File: src/rtl/cpu_types_pkg.sv
// cpu_types_pkg
//   Shared datapath types for the CPU pipeline.
//   word_t     : machine data word
//   regbits_t  : register file index
//   memwb_t    : MEM/WB bundle at default datapath widths
//   memwb_wdat : writeback word selection for a MEM/WB bundle
package cpu_types_pkg;

    localparam int unsigned WORD_W = 32;
    localparam int unsigned REG_W  = 5;

    typedef logic [WORD_W-1:0] word_t;
    typedef logic [REG_W-1:0]  regbits_t;

    typedef struct packed {
        word_t    npc;
        word_t    rdat;
        word_t    result;
        regbits_t regdest;
        logic     regwen;
        logic     pc2reg;
        logic     mem2reg;
        logic     halt;
    } memwb_t;

    localparam int unsigned MEMWB_W = $bits(memwb_t);

    // pc2reg has priority over mem2reg when both are set.
    function automatic word_t memwb_wdat(input memwb_t b);
        if (b.pc2reg)
            return b.npc;
        else if (b.mem2reg)
            return b.rdat;
        else
            return b.result;
    endfunction

endpackage

File: src/rtl/pipe_skid2.sv
// pipe_skid2
//   Generic two-entry skid buffer. The main entry drives the output; the
//   skid entry absorbs one extra item on the first stalled cycle so that
//   in_ready can be registered-only (it depends on skid_valid alone).
//   clk       : clock, all state on rising edge
//   n_rst     : synchronous active-low reset (clears valids and data)
//   flush     : drop both entries and any incoming item at the next edge
//   in_valid  / in_ready  / in_data  : producer side
//   out_valid / out_ready / out_data : consumer side
module pipe_skid2 #(
    parameter int unsigned W = 8
) (
    input  logic         clk,
    input  logic         n_rst,
    input  logic         flush,
    input  logic         in_valid,
    output logic         in_ready,
    input  logic [W-1:0] in_data,
    output logic         out_valid,
    input  logic         out_ready,
    output logic [W-1:0] out_data
);

    logic         main_valid;
    logic         skid_valid;
    logic [W-1:0] main_data;
    logic [W-1:0] skid_data;
    logic         accept;
    logic         consume;

    assign in_ready  = ~skid_valid;
    assign out_valid = main_valid;
    assign out_data  = main_data;
    assign accept    = in_valid & in_ready;
    assign consume   = main_valid & out_ready;

    always_ff @(posedge clk) begin
        if (!n_rst) begin
            main_valid <= 1'b0;
            skid_valid <= 1'b0;
            main_data  <= '0;
            skid_data  <= '0;
        end else if (flush) begin
            main_valid <= 1'b0;
            skid_valid <= 1'b0;
        end else if (consume) begin
            if (skid_valid) begin
                // accept cannot coincide here: in_ready is low while skid is full
                main_data  <= skid_data;
                skid_valid <= 1'b0;
            end else if (accept) begin
                main_data  <= in_data;
            end else begin
                main_valid <= 1'b0;
            end
        end else if (accept) begin
            if (!main_valid) begin
                main_data  <= in_data;
                main_valid <= 1'b1;
            end else begin
                skid_data  <= in_data;
                skid_valid <= 1'b1;
            end
        end
    end

endmodule

File: src/rtl/pipeline_memwb_stage.sv
// pipeline_memwb_stage
//   MEM/WB pipeline register with valid/ready handshake, two-entry skid
//   buffer, flush, sticky halt and writeback word selection.
//   CLK, nRST        : clock / synchronous active-low reset
//   in_*             : memory-stage bundle, in_valid/in_ready handshake
//   flush            : discard held and incoming bundles
//   out_*            : registered bundle, out_valid/out_ready handshake
//   out_wdat         : selected writeback word (pc2reg > mem2reg > result)
//   halted           : sticky, set once a HALT bundle has been consumed
module pipeline_memwb_stage
    import cpu_types_pkg::*;
#(
    parameter int unsigned DW = WORD_W,
    parameter int unsigned RW = REG_W
) (
    input  logic          CLK,
    input  logic          nRST,
    input  logic          in_valid,
    output logic          in_ready,
    input  logic [DW-1:0] in_npc,
    input  logic [DW-1:0] in_rdat,
    input  logic [DW-1:0] in_result,
    input  logic [RW-1:0] in_regdest,
    input  logic          in_regwen,
    input  logic          in_pc2reg,
    input  logic          in_mem2reg,
    input  logic          in_halt,
    input  logic          flush,
    output logic          out_valid,
    input  logic          out_ready,
    output logic [DW-1:0] out_npc,
    output logic [DW-1:0] out_rdat,
    output logic [DW-1:0] out_result,
    output logic [RW-1:0] out_regdest,
    output logic          out_regwen,
    output logic          out_pc2reg,
    output logic          out_mem2reg,
    output logic          out_halt,
    output logic [DW-1:0] out_wdat,
    output logic          halted
);

    // Same layout as memwb_t, widened to this instance's parameters.
    typedef struct packed {
        logic [DW-1:0] npc;
        logic [DW-1:0] rdat;
        logic [DW-1:0] result;
        logic [RW-1:0] regdest;
        logic          regwen;
        logic          pc2reg;
        logic          mem2reg;
        logic          halt;
    } stage_t;

    localparam int unsigned PW = $bits(stage_t);

    stage_t in_bundle;
    stage_t main_bundle;
    logic   skid_in_ready;
    logic   skid_in_valid;
    logic   halted_q;
    logic   consume;

    always_comb begin
        in_bundle         = '0;
        in_bundle.npc     = in_npc;
        in_bundle.rdat    = in_rdat;
        in_bundle.result  = in_result;
        in_bundle.regdest = in_regdest;
        // r0 is hard-wired zero: never request a write to it
        in_bundle.regwen  = in_regwen & (in_regdest != '0);
        in_bundle.pc2reg  = in_pc2reg;
        in_bundle.mem2reg = in_mem2reg;
        in_bundle.halt    = in_halt;
    end

    assign skid_in_valid = in_valid & ~halted_q;
    assign in_ready      = skid_in_ready & ~halted_q;

    pipe_skid2 #(
        .W (PW)
    ) u_skid (
        .clk       (CLK),
        .n_rst     (nRST),
        .flush     (flush),
        .in_valid  (skid_in_valid),
        .in_ready  (skid_in_ready),
        .in_data   (in_bundle),
        .out_valid (out_valid),
        .out_ready (out_ready),
        .out_data  (main_bundle)
    );

    assign out_npc     = main_bundle.npc;
    assign out_rdat    = main_bundle.rdat;
    assign out_result  = main_bundle.result;
    assign out_regdest = main_bundle.regdest;
    assign out_regwen  = main_bundle.regwen;
    assign out_pc2reg  = main_bundle.pc2reg;
    assign out_mem2reg = main_bundle.mem2reg;
    assign out_halt    = main_bundle.halt;

    always_comb begin
        if (main_bundle.pc2reg)
            out_wdat = main_bundle.npc;
        else if (main_bundle.mem2reg)
            out_wdat = main_bundle.rdat;
        else
            out_wdat = main_bundle.result;
    end

    // A consume still completes in a flush cycle, so a HALT leaving the
    // stage then must still set halted.
    assign consume = out_valid & out_ready;

    always_ff @(posedge CLK) begin
        if (!nRST)
            halted_q <= 1'b0;
        else if (consume && main_bundle.halt)
            halted_q <= 1'b1;
    end

    assign halted = halted_q;

endmodule
File: config.mk
export PLATFORM = ihp-sg13g2
export DESIGN_NAME = pipeline_memwb_stage
export DESIGN_NICKNAME = d
export VERILOG_FILES = /design/src/rtl/cpu_types_pkg.sv /design/src/rtl/pipe_skid2.sv /design/src/rtl/pipeline_memwb_stage.sv
export SDC_FILE = /design/constraint.sdc
export NUM_CORES = 1
export LEC_CHECK = 0
export BUFFER_PORTS_ARGS = -buffer_cell sg13g2_buf_2
export CELL_PAD_IN_SITES_DETAIL_PLACEMENT = 1
export CELL_PAD_IN_SITES_GLOBAL_PLACEMENT = 2
export CORE_MARGIN = 17
export CORE_UTILIZATION = 35
export DETAILED_ROUTE_END_ITERATION = 7
export HOLD_SLACK_MARGIN = 0.05
export PLACE_DENSITY = 0.73
export SKIP_LAST_GASP = 1
export SLEW_MARGIN = 20
export SYNTH_ARGS = -nofsm -noshare
export SYNTH_HDL_FRONTEND = slang
export SYNTH_HIERARCHICAL = 1
export SYNTH_SLANG_ARGS = --single-unit
File: constraint.sdc
create_clock -name CLK -period 1.28 [get_ports CLK]
set_clock_uncertainty 0.15 [all_clocks]
set_input_delay 0.064 -clock CLK [delete_from_list [all_inputs] [get_ports CLK]]
set_output_delay 0.064 -clock CLK [all_outputs]
set_load 0.01 [all_outputs]
File: ihp-sg13g2_excerpts/config.mk
# Excerpt of ihp-sg13g2/config.mk
# The design's config.mk overrides what is set with ?=.
export DONT_USE_CELLS += \
sg13g2_lgcp_1 \
sg13g2_sighold \
sg13g2_slgcp_1 \
sg13g2_dfrbp_2
export IO_PLACER_V ?= Metal2
export IO_PLACER_H ?= Metal3
export CORE_MARGIN ?= 17.5
export PLACE_DENSITY ?= 0.65
export MIN_ROUTING_LAYER    ?= Metal2
export MAX_ROUTING_LAYER    ?= Metal5
File: ihp-sg13g2_excerpts/tech.lef
# Excerpt of ihp-sg13g2/lef/sg13g2_tech.lef
LAYER Metal1
  TYPE ROUTING ;
  DIRECTION HORIZONTAL ;
  PITCH 0.42 ;
  WIDTH 0.16 ;
END Metal1
LAYER Metal2
  TYPE ROUTING ;
  DIRECTION VERTICAL ;
  PITCH 0.48 ;
  WIDTH 0.20 ;
END Metal2
LAYER Metal3
  TYPE ROUTING ;
  DIRECTION HORIZONTAL ;
  PITCH 0.42 ;
  WIDTH 0.20 ;
END Metal3
LAYER Metal4
  TYPE ROUTING ;
  DIRECTION VERTICAL ;
  PITCH 0.48 ;
  WIDTH 0.20 ;
END Metal4
LAYER Metal5
  TYPE ROUTING ;
  DIRECTION HORIZONTAL ;
  PITCH 0.42 ;
  WIDTH 0.20 ;
END Metal5
# Excerpt of ihp-sg13g2/lef/sg13g2_stdcell.lef
SITE CoreSite
  CLASS CORE ;
  SIZE 0.48 BY 3.78 ;
END CoreSite
File: ihp-sg13g2_excerpts/setRC.tcl
# Excerpt of ihp-sg13g2/setRC.tcl
# Resistance in kohm and capacitance in pF, per um of wire. Final timing uses extracted values instead.
set_layer_rc -layer Metal2 -resistance 2.53519E-03 -capacitance 1.69121E-04
set_layer_rc -layer Metal3 -resistance 1.54329E-03 -capacitance 1.82832E-04
set_layer_rc -layer Metal4 -resistance 6.31424E-04 -capacitance 1.66454E-04
set_layer_rc -layer Metal5 -resistance 6.84051E-04 -capacitance 8.57431E-05
set_wire_rc -signal -resistance 2.07259E-03 -capacitance 1.73072E-04
set_wire_rc -clock -resistance 2.48603E-03 -capacitance 1.44812E-04
File: ihp-sg13g2_excerpts/cells.lib
/* Excerpt of the cell library that the flow read, with its values unchanged. Cells: for some kinds
   of gate, the type with the most instances after synthesis of the first run. It also covers part
   of the worst setup path after layout of the first run. Some of that path's arcs have their delay
   table, in full. Of an arc's conditions, only those that set its delay on the path are kept. The
   other tables are samples, cut to their first index points. Other cells, attributes and tables are
   omitted. */
/* ihp-sg13g2/lib/sg13g2_stdcell_typ_1p20V_25C.lib */
library (sg13g2_stdcell_typ_1p20V_25C) {
  delay_model : table_lookup;
  capacitive_load_unit (1,pf);
  leakage_power_unit : "1pW";
  time_unit : "1ns";
  voltage_unit : "1V";
  nom_temperature : 25;
  nom_voltage : 1.2;
  operating_conditions (sg13g2_stdcell_typ_1p20V_25C) {
    process : 1;
    temperature : 25;
    voltage : 1.2;
  }
  lu_table_template (TIMING_DELAY_7x7ds1) {
    variable_1 : input_net_transition;
    variable_2 : total_output_net_capacitance;
  }
  power_lut_template (passive_POWER_7x1ds1) {
    variable_1 : input_transition_time;
  }
  cell (sg13g2_and2_1) {
    area : 9.072;
    cell_leakage_power : 137.61;
    pin (X) {
      direction : "output";
      function : "(A*B)";
      max_capacitance : 0.3;
    }
    pin (A) {
      direction : "input";
      capacitance : 0.00254256;
    }
    pin (B) {
      direction : "input";
      capacitance : 0.00253612;
    }
  }
  cell (sg13g2_dfrbpq_1) {
    area : 48.9888;
    cell_leakage_power : 510.516;
    pin (Q) {
      direction : "output";
      function : "IQ";
      max_capacitance : 0.3;
    }
    pin (CLK) {
      direction : "input";
      capacitance : 0.00276968;
      internal_power () {
        rise_power (passive_POWER_7x1ds1) {
          index_1 ("0.0186, 0.0966");
          values ( \
            "0.0110468, 0.0106605" \
          );
        }
      }
    }
    pin (D) {
      direction : "input";
      capacitance : 0.00141962;
    }
    pin (RESET_B) {
      direction : "input";
      capacitance : 0.00508666;
    }
    ff (IQ,IQN) {
      clear : "RESET_B'";
      clocked_on : "CLK";
      next_state : "D";
    }
  }
  cell (sg13g2_mux2_1) {
    area : 18.144;
    cell_leakage_power : 246.339;
    pin (X) {
      direction : "output";
      function : "(!S*A0)+(S*A1)";
      max_capacitance : 0.3;
      timing () {
        related_pin : "S";
        timing_sense : negative_unate;
        timing_type : combinational;
        when : "(A0 * !A1)";
        cell_rise (TIMING_DELAY_7x7ds1) {
          index_1 ("0.0186, 0.0966, 0.174, 0.3294, 0.6408, 1.263, 2.5074");
          index_2 ("0.001, 0.0234, 0.039, 0.0648, 0.108, 0.18, 0.3");
          values ( \
            "0.115562, 0.184804, 0.228487, 0.300162, 0.420002, 0.619189, 0.950864", \
            "0.148863, 0.218209, 0.261906, 0.333675, 0.453421, 0.652689, 0.984593", \
            "0.169573, 0.238893, 0.282511, 0.354227, 0.473924, 0.673092, 1.00505", \
            "0.198968, 0.268352, 0.312032, 0.383808, 0.503451, 0.702602, 1.03451", \
            "0.239616, 0.309238, 0.352924, 0.424786, 0.544443, 0.743686, 1.07545", \
            "0.291374, 0.361519, 0.405289, 0.477068, 0.596893, 0.796155, 1.12786", \
            "0.354329, 0.426147, 0.46997, 0.541779, 0.661602, 0.861093, 1.19323" \
          );
        }
      }
    }
    pin (A0) {
      direction : "input";
      capacitance : 0.00278055;
    }
    pin (A1) {
      direction : "input";
      capacitance : 0.00288461;
    }
    pin (S) {
      direction : "input";
      capacitance : 0.00505031;
    }
  }
  cell (sg13g2_nand4_1) {
    area : 10.8864;
    pin (Y) {
      direction : "output";
      function : "!(A*B*C*D)";
      max_capacitance : 0.3;
      timing () {
        related_pin : "C";
        timing_sense : negative_unate;
        timing_type : combinational;
        cell_fall (TIMING_DELAY_7x7ds1) {
          index_1 ("0.0186, 0.0966, 0.174, 0.3294, 0.6408, 1.263, 2.5074");
          index_2 ("0.001, 0.0234, 0.039, 0.0648, 0.108, 0.18, 0.3");
          values ( \
            "0.0791897, 0.257114, 0.379621, 0.581898, 0.920276, 1.48483, 2.42468", \
            "0.10484, 0.287102, 0.410026, 0.612881, 0.951772, 1.51633, 2.45636", \
            "0.122763, 0.31317, 0.436788, 0.639716, 0.978718, 1.5433, 2.48382", \
            "0.149237, 0.359991, 0.487556, 0.692292, 1.03187, 1.59691, 2.53813", \
            "0.184844, 0.43981, 0.57861, 0.793643, 1.13878, 1.70466, 2.64554", \
            "0.231357, 0.56474, 0.728882, 0.968928, 1.3381, 1.91894, 2.86522", \
            "0.305536, 0.750595, 0.96008, 1.24848, 1.67121, 2.30329, 3.28792" \
          );
        }
      }
    }
    pin (A) {
      direction : "input";
      capacitance : 0.00287103;
    }
    pin (B) {
      direction : "input";
      capacitance : 0.00301034;
    }
    pin (C) {
      direction : "input";
      capacitance : 0.00302907;
    }
    pin (D) {
      direction : "input";
      capacitance : 0.00299934;
    }
  }
}
Yosys cells after proc, flatten, opt, wreduce, memory -nomap -nowiden. Index checks and enable logic that the tools add are counted.

Logic and storage cells: 39. Input port bits: 110. Output and inout bits: 140. Flip-flop bits (word level): 213.

Muxes and demuxes: 11. Reductions and logical operators: 10. Bitwise logic cells: 10. Equal/unequal tests: 3.

Operators by type and width (number): two-way mux 105 bit (5); two-way mux 32 bit (2); AND reduction 4 bit (2); != test 2 bit (second input constant) (3); bitwise AND 1 bit (5); NOT 1 bit (5); nonzero test 5 bit (1); two-way mux 1 bit (4); nonzero test 2 bit (2); AND reduction 3 bit (1); OR reduction 3 bit (1); AND reduction 2 bit (1); OR reduction 2 bit (1); logical AND 1 bit (1).

Longest topological paths before layout. Gate-level depths: netlist of the first run.

Depth after elaboration: 6. Gate-level depth with buffers: 8. Mapped depth without buffers: 5.

Modules after synthesis. The synthesis of the first run kept the hierarchy.

By module, submodules not included: pipe_skid2 (cells an instance 944, times used 1, seq. area each 10385.6 µm², area each 19094.7 µm²); pipeline_memwb_stage (cells an instance 84, times used 1, seq. area each 49.0 µm², area each 1533.2 µm²).

Least setup slack after synthesis of the first run. OpenSTA, ideal clock, no wires.

Path type: register to register. Start: register u_skid.main_valid, in the netlist u_skid/out_valid. End: register u_skid.main_data[1], in the netlist u_skid/out_data[1]. Clock period less this slack: 1.224 ns. Cell stages (with the launch flop): 9. Slack: 0.056 ns. Library setup time: 0.122 ns. Buffers on the path: 4. Arrival: 0.952 ns. Data required time: 1.008 ns. Cell sequence: dfrbpq_1 -> buf_8 -> or2_1 -> a221oi_1 -> buf_2 -> buf_16 -> buf_8 -> o21ai_1 -> a21oi_2.

Longest elaborated chain between the ends: 3. Elaborated cells between the ends (all ways): 5. Those cells by class: 1 x eq/ne; 1 x mux; 1 x bitwise; 2 x reduce/logical.

RTL lines: start: declaration (line pipe_skid2.sv:24) `logic main_valid;`; start signal: assignment (line pipe_skid2.sv:39) `main_valid <= 1'b0;`; start signal: assignment (line pipe_skid2.sv:44) `main_valid <= 1'b0;`; start signal: assignment (line pipe_skid2.sv:54) `main_valid <= 1'b0;`; bitwise AND 1 bit (line pipe_skid2.sv:35) `assign consume = main_valid & out_ready;`; != test 2 bit (no line) / nonzero test 2 bit (equally long branches); AND reduction 4 bit (no line); end signal: assignment (line pipe_skid2.sv:49) `main_data <= skid_data;`; end signal: assignment (line pipe_skid2.sv:52) `main_data <= in_data;`; end signal: assignment (line pipe_skid2.sv:58) `main_data <= in_data;`; end: declaration (line pipe_skid2.sv:26) `logic [W-1:0] main_data;`.

Parallel ways exist; a longest one is shown, timed or not. A chain may end at the register's enable or synchronous reset.

Worst setup path in the final report of the first run.
Start: register u_skid.main_valid, in the netlist u_skid/out_valid. End: register u_skid.skid_data[104].

Longest elaborated chain between the ends: 3.

RTL lines: bitwise AND 1 bit (line pipe_skid2.sv:35); NOT 1 bit (no line); AND reduction 4 bit (no line) *; end signal: assignment (line pipe_skid2.sv:61) `skid_data <= in_data;`; end: declaration (line pipe_skid2.sv:27) `logic [W-1:0] skid_data;`.

Every way passes the cells marked *; elsewhere a longest branch is shown, timed or not.

Use of the excerpt's cells after synthesis of the first run.
Cells by type: dfrbpq_1 (number 213, area 10434.6 µm²); and2_1 (number 209, area 1896.0 µm²); mux2_1 (number 167, area 3030.0 µm²); nand4_1 (number 1, area 10.9 µm²); types not in the excerpt (23) (number 438, area 5256.3 µm²); total (number 1028, area 20627.9 µm²).

Cell delays on the worst setup path of the routed design of the first run. Loads are pin plus wire capacitance. Wire resistance can move a delay away from a plain table lookup.

Path type: register to register. Clock arrival at the launching flip-flop: 0.2984 ns.

Arcs: dfrbpq_2 (arc CLK -> Q, transitions rise -> rise, wire delay to the input 0.0000 ns, slew at the input 0.0264 ns, output load 0.0161 pF, arc delay 0.1949 ns, arrival at the output 0.4933 ns); buf_2 (arc A -> X, transitions rise -> rise, wire delay to the input 0.0001 ns, slew at the input 0.0457 ns, output load 0.0104 pF, arc delay 0.0834 ns, arrival at the output 0.5768 ns); buf_8 (arc A -> X, transitions rise -> rise, wire delay to the input 0.0001 ns, slew at the input 0.0330 ns, output load 0.0086 pF, arc delay 0.0658 ns, arrival at the output 0.6427 ns); nand4_1 (arc C -> Y, transitions rise -> fall, wire delay to the input 0.0001 ns, slew at the input 0.0186 ns, output load 0.0098 pF, arc delay 0.1490 ns, arrival at the output 0.7918 ns); buf_8 (arc A -> X, transitions fall -> fall, wire delay to the input 0.0001 ns, slew at the input 0.1427 ns, output load 0.1422 pF, arc delay 0.1641 ns, arrival at the output 0.9560 ns); buf_16 (arc A -> X, transitions fall -> fall, wire delay to the input 0.0041 ns, slew at the input 0.0728 ns, output load 0.1430 pF, arc delay 0.1133 ns, arrival at the output 1.0734 ns); buf_1 (arc A -> X, transitions fall -> fall, wire delay to the input 0.0011 ns, slew at the input 0.0430 ns, output load 0.0134 pF, arc delay 0.0936 ns, arrival at the output 1.1681 ns); mux2_1 (arc S -> X, transitions fall -> rise, wire delay to the input 0.0001 ns, slew at the input 0.0501 ns, output load 0.0039 pF, arc delay 0.1378 ns, arrival at the output 1.3060 ns); and2_1 (arc B -> X, transitions rise -> rise, wire delay to the input 0.0000 ns, slew at the input 0.0350 ns, output load 0.0025 pF, arc delay 0.0819 ns, arrival at the output 1.3880 ns).

Arrival: 1.3880 ns. Data required time: 1.3221 ns. Slack: -0.0659 ns.

==> results of run 1 <==
## power by group through the flow
stage / Combinational (mW) / Sequential, mW / Clock (mW)
finish: 2.04 / 9.51 / 5.48
global route: 2.21 / 9.53 / 5.83
CTS: 1.91 / 9.51 / 5.57
detailed placement: 1.45 / 9.59 / 0
global placement: 1.43 / 9.58 / 0
floorplan: 0.807 / 9.55 / 0
## sequential cells by signal (all words and copies together), names as in the netlist
name / flops
u_skid/out_data: 105
u_skid/skid_valid: 1
halted: 1
u_skid/out_valid: 1
u_skid/skid_data: 105
## what timing repair did
item                                    4_1_cts  5_1_grt
resized for setup                           106      102
endpoints found under the setup margin      216      215
pin swaps                                    22       26
gates cloned                                  0        0
setup buffers                                37       37
hold buffers                                110        0
endpoints found under the hold margin       213        0
## stage by stage
stage / area (um^2) / utilization, % / hold slack (ns) / setup TNS [ns]
after global placement: 24900 / 43.1 / 0.139 / -11.26
final: 31000 / 53.6 / 0.0775 / -5.56
after detailed placement: 24900 / 43.2 / 0.141 / -14.09
after floorplan: 22200 / - / -0.00660 / 0
after global routing: 31000 / 53.6 / 0.0912 / -20.06
after CTS: 29500 / 51.2 / 0.0885 / -3.61
## worst max-delay path, cell delays in order (launching register included)
cell      delay (ns)
dfrbpq_2        0.19
buf_2           0.08
buf_8           0.07
nand4_1         0.15
buf_8           0.16
buf_16          0.11
buf_1           0.09
mux2_1          0.14
and2_1          0.08
## layout by cell type, fill, tap and decap left out
master,Yosys,routed
a221oi_1,2,2
dlygate4sd3_1,0,109
buf_16,12,84
dfrbpq_2,0,3
or2_1,1,1
o21ai_1,106,106
nor4_1,1,1
nor2b_2,0,1
tiehi,2,213
nor2_2,1,1
a22oi_1,1,1
mux2_2,2,7
buf_4,18,12
buf_8,22,53
nand4_1,1,1
and3_1,1,1
and2_1,209,209
nand2b_1,2,2
inv_1,5,5
buf_1,21,106
inv_2,1,1
a21oi_1,127,114
dfrbpq_1,213,210
nor2b_1,2,1
nand2_1,3,3
nand3_1,2,2
a21oi_2,84,97
nor2_1,1,1
mux2_1,167,162
buf_2,21,285
## final timing paths
path,cells after the start,end,slack (ns),from
hold reg to reg,2,halted$_SDFFE_PN0P_,0.19,u_skid/out_data[0]$_SDFFE_PN0P_
setup reg to reg,8,u_skid/skid_data[104]$_SDFFE_PN0P_,-0.07,u_skid/out_valid$_SDFFE_PP0P_
setup / recovery,8,u_skid/skid_data[104]$_SDFFE_PN0P_,-0.07,u_skid/out_valid$_SDFFE_PP0P_
hold / removal,6,u_skid/skid_valid$_SDFFE_PP0P_,0.08,in_valid
## logic make-up (layout without fill, tap and decap cells)
family	count (synthesis)	in the layout
AO/OA/AOI/OAI	320	320
buffers and inverters	100	655
flip-flops	213	213
multiplexers	169	169
other	2	213
AND/OR/NAND/NOR	224	224
## final cells by class
| type | instances | area (um^2) |
|---|---|---|
| flip-flops and latches | 213 | 10400 |
| inverters | 6 | 34.5 |
| clock buffers | 34 | 1410 |
| tie cells | 213 | 1550 |
| multi-input cells | 713 | 8560 |
| fillers | 3644 | 26800 |
| repair buffers | 615 | 8960 |
## layer usage
layer / vias to the layer above / part of all wire [%] / wire (um)
Metal4: 0 / 0.51 / 274
Metal5: - / 0 / 0
Metal1: 5078 / - / -
Metal3: 43 / 46 / 24400
Metal2: 4270 / 54 / 29000
==> flow_summary.json, run 1 <==
{
  "status": "finished, violations left",
  "violations": "setup timing",
  "drv_fanout": 0,
  "clock-sinks": 213,
  "worstPathRequired_ns": 1.32,
  "synth-compound-area-share_pct": 16.4,
  "arrival_ns": 1.39,
  "worst_slew_pin_slew_ns": 0.184,
  "p_clk_share_pct": 32.2,
  "core_area_mm2": 0.0577,
  "cts_tree": "done",
  "grt_pass1_wl_um": 78900,
  "vdd_ir_drop_max_mv": 9.27,
  "hold_viol": 0,
  "drt-total-wl_um": 53700,
  "drt_first_iter_violations": 297,
  "n_antenna_cell": 0,
  "use_metal2_pct": 21.2,
  "dieArea_mm2": 0.0766,
  "muxShareOfSynthArea_pct": 14.9,
  "netSwitchingPower_mw": 3.01,
  "cap_violations": 0,
  "fin_total_pwr_mw": 17.0,
  "seq_area_frac_synth_pct": 50.6,
  "numPortBuffers": 249,
  "cp_max_fo": 7,
  "clk_latency_ns": 0.30,
  "period_minus_slack_ns": 1.35,
  "synth_top_area_share_pct": 50.6,
  "ys_types": 27,
  "die_h_um": 277,
  "finalSetupViolCount": 188,
  "placedCellCount": 1579,
  "grtUsageTotal_pct": 8.93,
  "ys.flop_type": "dfrbpq_1",
  "syn2layout_area_growth_pct": 50.0,
  "p_sw_share_pct": 17.7,
  "overflow": 0,
  "clk_pin_slew_ns": 0.03,
  "yosys_warnings": 4,
  "fin_nets": 1904,
  "setup_slack_ns": -0.0659,
  "hold_path.class": "primary input to flop",
  "ys_top_cells_by_count": "dfrbpq_1, and2_1, mux2_1, a21oi_1, o21ai_1",
  "pre_cts_slack_ns": -0.266,
  "cellPowerDensity_mw_per_mm2": 550,
  "rsz0062_at_grt": "yes",
  "drv_slew": 0,
  "p_leak_nw": 1810,
  "h-tree-depth": 2,
  "vias": 9391,
  "power_frac_seq_pct": 55.8,
  "grtUsagemetal4_pct": 0,
  "place_congestion": 0.520,
  "slew_headroom_pct": 92.7,
  "wl_per_cell_um": 29.9,
  "grt_pass1_vias": 10400,
  "layout-drive-gt1-share_pct": 30.3,
  "busiest_layer": "Metal2",
  "clock_tree.root_cell": "buf_8",
  "dp_hpwl_um": 41400,
  "drtAntennaViolNets": 0,
  "cp-end-kind": "flop",
  "synth_comb_area_leader": "compound AO/OA/AOI/OAI gates",
  "pwr-share-comb_pct": 12.0,
  "synth-seq-cells": 213,
  "post-synth-top-area-cell": "dfrbpq_1",
  "syn_inst": 1028,
  "synth_xor_area_share_pct": 0,
  "grt_max_degree": 9,
  "instances_no_fill": 1794,
  "rows": 63,
  "drt_first_pass_iters": 4,
  "syn_area_per_cell_um2": 20.1,
  "internal_power_mw": 14.0,
  "clockBufferDepth": 3,
  "max_clock_freq_mhz": 743,
  "dieWidth_um": 277,
  "start_util_pct": 35.7,
  "yosysMostFrequentCell": "dfrbpq_1",
  "synth.area.top_cells": "dfrbpq_1, mux2_1, and2_1",
  "post-route-drc-count": 0,
  "tap_cells": 0,
  "viasPerCell": 5.23,
  "finalCritPeriodShare_pct": 105,
  "numCtsBuffers": 32,
  "crit_type": "flop to flop",
  "synth-simple-area-share_pct": 9.86,
  "io_pins": 250,
  "antenna_found_initial": 0,
  "synthesis.area_mm2": 0.0206,
  "cp-start-kind": "flop",
  "grtUsagemetal3_pct": 15.1
}
No activity file was read; power rests on OpenSTA's default activity.
==> inputs of run 2 (changes only) <==
PLACE_DENSITY = 0.8   (was 0.73)
==> run 2 against run 1 <==
  * The flow still finishes with violations (setup timing)
  * Worst hold slack better by 0.046 ns
  * Maximum frequency down 0.60%
  * Total power is 0.29% higher
  * Global-route usage hardly changed
  * Register-to-register slack is essentially flat
  * Non-clock buffer count shrank 6
  * Sequential share of layout area rose by 0.11 points
  * Final cell count shrank 0.33%
  * Sequential power about the same
  * Die area stayed put
  * First-iteration DRC count increased by 30%
==> flow_summary.json, run 2 (same netlist as run 1, synthesis figures left out) <==
{
  "viasPerCell": 5.33,
  "max_clock_freq_mhz": 739,
  "dieArea_mm2": 0.0766,
  "cts_tree": "done",
  "clk_latency_ns": 0.31,
  "cp-end-kind": "output pin",
  "core_area_mm2": 0.0577,
  "rsz0062_at_grt": "yes",
  "placedCellCount": 1575,
  "hold_path.class": "primary input to flop",
  "clock-sinks": 213,
  "fin_total_pwr_mw": 17.1,
  "clockBufferDepth": 3,
  "grtUsageTotal_pct": 8.97,
  "drtAntennaViolNets": 0,
  "numPortBuffers": 249,
  "drt_first_pass_iters": 4,
  "overflow": 0,
  "grt_max_degree": 9,
  "tap_cells": 0,
  "antenna_found_initial": 0,
  "finalCritPeriodShare_pct": 106,
  "drv_slew": 0,
  "clk_pin_slew_ns": 0.03,
  "vias": 9528,
  "instances_no_fill": 1788,
  "clock_tree.root_cell": "buf_8",
  "pre_cts_slack_ns": -0.113,
  "layout_commonest_cell": "buf_2",
  "drv_fanout": 0,
  "cp_max_fo": 7,
  "arrival_ns": 1.14,
  "cap_violations": 0,
  "p_leak_nw": 1810,
  "n_antenna_cell": 0,
  "worst_slew_pin_slew_ns": 0.237,
  "dp_hpwl_um": 41700,
  "fin_nets": 1898,
  "die_h_um": 277,
  "wl_per_cell_um": 30.8,
  "post-route-drc-count": 0,
  "post-route-util_pct": 53.5,
  "cellPowerDensity_mw_per_mm2": 553,
  "worstPathRequired_ns": 1.07,
  "syn2layout_area_growth_pct": 49.6,
  "setup_slack_ns": -0.0740,
  "finalSetupViolCount": 153,
  "layout_common_cells": "buf_2, tiehi, dfrbpq_1, and2_1, mux2_1",
  "cp_slowest_stage_delay_ns": 0.23,
  "dieWidth_um": 277,
  "slew_headroom_pct": 90.6,
  "numCtsBuffers": 32,
  "drt-total-wl_um": 55000,
  "status": "finished, violations left",
  "rows": 63,
  "grt_pass1_vias": 10400,
  "layout-drive-gt1-share_pct": 29.0,
  "grt_pass1_wl_um": 79100,
  "place_congestion": 0.536,
  "timing.hold.ws_ns": 0.123,
  "cp_cell_sequence": "buf_16, buf_16, mux2_1, mux2_1, buf_2",
  "cp-start-kind": "flop",
  "vdd_ir_drop_max_mv": 8.32,
  "hold_viol": 0,
  "crit_type": "flop to output pin",
  "start_util_pct": 35.7,
  "h-tree-depth": 2,
  "drt_first_iter_violations": 386,
  "nFillCells": 3662,
  "violations": "setup timing",
  "cpMaxStageDelayCell": "dfrbpq_2",
  "period_minus_slack_ns": 1.35,
  "io_pins": 250
}
run 2: cell count changes in the layout (fill, tap and decap cells not counted):
cell,before,now
buf_1,106,109
a21oi_2,97,85
buf_2,285,280
dlygate4sd3_1,109,112
buf_4,12,9
mux2_1,162,164
a21oi_1,114,126
buf_16,84,88
mux2_2,7,5
dfrbpq_2,3,4
buf_8,53,45
dfrbpq_1,210,209
run 2: repair_timing:
item                                    4_1_cts  5_1_grt
gates resized for setup                     118       63
hold endpoints to repair                    213        0
hold buffers                                112        0
setup buffers                                28       46
endpoints found under the setup margin      226      230
pin swaps                                    16       26
run 2: cell type report:
class,count,area (um^2),area share [%]
flip-flops and latches,213,10400,33.8
tie cells,213,1550,5.01
clock buffers,34,1410,4.57
multi-input cells,713,8490,27.5
inverters,6,34.5,0.112
repair buffers,609,8930,28.9
run 2: path summary, 6_finish.rpt:
check | start | end | slack [ns] | cells past startpoint
worst min-delay path | out_ready | u_skid/out_data[0]$_SDFFE_PN0P_ | 0.12 | 6
worst max-delay path | u_skid/out_data[1]$_SDFFE_PN0P_ | out_wdat[18] | -0.07 | 5
worst min register to register | u_skid/out_data[0]$_SDFFE_PN0P_ | halted$_SDFFE_PN0P_ | 0.18 | 2
worst max register to register | u_skid/skid_valid$_SDFFE_PP0P_ | u_skid/out_data[37]$_SDFFE_PN0P_ | -0.07 | 8
run 2: report_power, final:
group / total (mW) / internal [mW] / switching (mW)
combinational: 2.06 / 1.17 / 0.885
sequential: 9.51 / 9.34 / 0.171
clock: 5.51 / 3.50 / 2.00
run 2: routing by layer:
layer / track usage, % / wire, um
Metal5: 0 / 3
Metal4: 0 / 297
Metal3: 15.3 / 25300
Metal2: 21.1 / 29300
run 2: per-stage QoR:
step	instance area [um^2]	setup TNS [ns]
after floorplan	22200	0
after global placement	25000	-5.75
after detailed placement	25000	-9.92
after CTS	29800	-4.56
after global routing	30900	-18.80
final	30900	-2.93
run 2: critical path, delay by kind of cell (launching register included):
kind     cells  cell delay [ns]
flops        1             0.23
buf+inv      3             0.27
mux          2             0.33
==> inputs of run 3 (changes only) <==
ABC_AREA = 1   (was not set)
PLACE_DENSITY = 0.86   (was 0.8)
==> run 3 against run 2 <==
  * Largest cell class is now multi-input gates
  * Maximum frequency is 5.0% lower
  * Die area is 17% higher
  * Critical path type is now primary input to flop
  * Area after synthesis is 20% higher
  * The flow still finishes with violations (setup timing)
==> flow_summary.json, run 3 <==
{
  "dp_hpwl_um": 59000,
  "viasPerCell": 5.07,
  "grtUsageTotal_pct": 10.5,
  "drtAntennaViolNets": 0,
  "antenna_found_initial": 0,
  "hold_viol": 0,
  "synth.area.top_cells": "dfrbpq_1, nor2_1, nand2_1",
  "rr_worst_depth": 11,
  "hold_path.class": "primary input to flop",
  "cts_tree": "done",
  "drv_fanout": 0,
  "start_util_pct": 35.7,
  "finalSetupViolCount": 167,
  "cap_violations": 0,
  "cp-start-kind": "primary input",
  "instances_no_fill": 2554,
  "wl_per_cell_um": 29.4,
  "core_area_mm2": 0.0691,
  "setup_slack_ns": -0.145,
  "synth-seq-cells": 213,
  "worst_slew_pin_slew_ns": 0.246,
  "fin_total_pwr_mw": 17.6,
  "clk_latency_ns": 0.31,
  "worstPathRequired_ns": 1.32,
  "ys_types": 23,
  "drt-total-wl_um": 75100,
  "violations": "setup timing",
  "dieWidth_um": 299,
  "syn_inst": 1821,
  "max_clock_freq_mhz": 702,
  "layout_common_cells": "buf_2, nand2_2, nor2_2, inv_1, tiehi",
  "rows": 69,
  "place_congestion": 0.531,
  "cp-end-kind": "flop",
  "yosys_warnings": 4,
  "n_antenna_cell": 0,
  "finalCritPeriodShare_pct": 111,
  "synthesis.area_mm2": 0.0247,
  "post-route-util_pct": 52.6,
  "numCtsBuffers": 32,
  "syn_area_per_cell_um2": 13.5,
  "layout_commonest_cell": "buf_2",
  "grt_max_degree": 9,
  "fin_nets": 2664,
  "syn2layout_area_growth_pct": 47.3,
  "post-route-drc-count": 0,
  "grt_pass1_vias": 14000,
  "holdPathStages": 7,
  "seq_area_frac_synth_pct": 42.3,
  "cp_max_fo": 8,
  "vdd_ir_drop_max_mv": 12.4,
  "layout-drive-gt1-share_pct": 42.0,
  "yosysMostFrequentCell": "nor2_1",
  "clk_pin_slew_ns": 0.03,
  "grt_pass1_wl_um": 107000,
  "overflow": 0,
  "stdcell_area_mm2": 0.0363,
  "post-synth-top-area-cell": "dfrbpq_1",
  "ys.flop_type": "dfrbpq_1",
  "h-tree-depth": 2,
  "cellPowerDensity_mw_per_mm2": 486,
  "dieArea_mm2": 0.0897,
  "crit_type": "primary input to flop",
  "clock-sinks": 213,
  "io_pins": 250,
  "clockBufferDepth": 3,
  "tap_cells": 0,
  "drv_slew": 0,
  "numPortBuffers": 249,
  "die_h_um": 299,
  "placedCellCount": 2381,
  "arrival_ns": 1.46,
  "period_minus_slack_ns": 1.42,
  "status": "finished, violations left",
  "rsz0062_at_grt": "yes",
  "slew_headroom_pct": 90.2,
  "clock_tree.root_cell": "buf_8",
  "r2r_slack_ns": -0.13,
  "vias": 13000,
  "drt_first_iter_violations": 661,
  "p_leak_nw": 2110,
  "ys_top_cells_by_count": "nor2_1, nand2_1, nor2b_1, inv_1, dfrbpq_1",
  "placed_area_mm2": 0.0293,
  "drt_first_pass_iters": 4,
  "timing.hold.ws_ns": 0.109,
  "synth_top_area_share_pct": 42.3
}
==> run 3: routing by layer <==
metal | wire, um | track usage (%) | vias up
Metal1 | - | - | 6877
Metal2 | 41700 | 26.1 | 5900
Metal3 | 31600 | 16.5 | 178
Metal4 | 1830 | 0.351 | 0
Metal5 | 0 | 0 | -
==> run 3: final timing paths <==
kind | startpoint | to
setup / recovery | flush | u_skid/out_data[8]$_SDFFE_PN0P_
hold reg to reg | u_skid/skid_data[29]$_SDFFE_PN0P_ | u_skid/skid_data[29]$_SDFFE_PN0P_
setup reg to reg | halted$_SDFFE_PN0P_ | u_skid/out_data[8]$_SDFFE_PN0P_
hold / removal | in_valid | u_skid/out_valid$_SDFFE_PP0P_
==> run 3: cell families after synthesis <==
| logic type | synth area share (%) |
|---|---|
| simple gates | 44.4 |
| buf+inv | 13.1 |
| flops | 42.3 |
| compound gates | 0.0736 |
| other cells | 0.0589 |
==> run 3: repair_timing <==
action / 4_1_cts / 5_1_grt
setup buffers: 12 / 19
hold buffers: 110 / 0
gates resized for setup: 227 / 349
setup endpoints to repair: 236 / 243
hold endpoints to repair: 213 / 0
pin swaps: 24 / 70
==> run 3: critical path: stages <==
cell and delay, ns:
buf_2 0.07, dlygate4sd3_1 0.43, inv_2 0.06, nor2b_2 0.13
buf_2 0.10, nand3_1 0.13, buf_2 0.15, buf_8 0.11
buf_16 0.08, nand2_2 0.04, nand2_2 0.04, nor2b_1 0.06
==> run 3: area by class of cell <==
class,instances,area [um^2]
Fill cell,4791,32800
Tie cell,213,1550
Sequential cell,213,10400
Inverter,220,1260
Clock buffer,34,1410
Multi-Input combinational cell,1268,12700
Timing Repair Buffer,606,9000
==> run 3: per-stage QoR <==
step,setup TNS [ns],worst slack [ns]
floorplan,0,0.108
CTS,-3.64,-0.0751
detailed placement,-11.81,-0.142
global placement,-5.47,-0.0991
global route,-24.62,-0.212
finish,-11.08,-0.145
==> run 3: where the power goes <==
group	internal, mW	switching (mW)
logic	1.24	1.24
clock network	3.50	2.11
registers	9.33	0.206
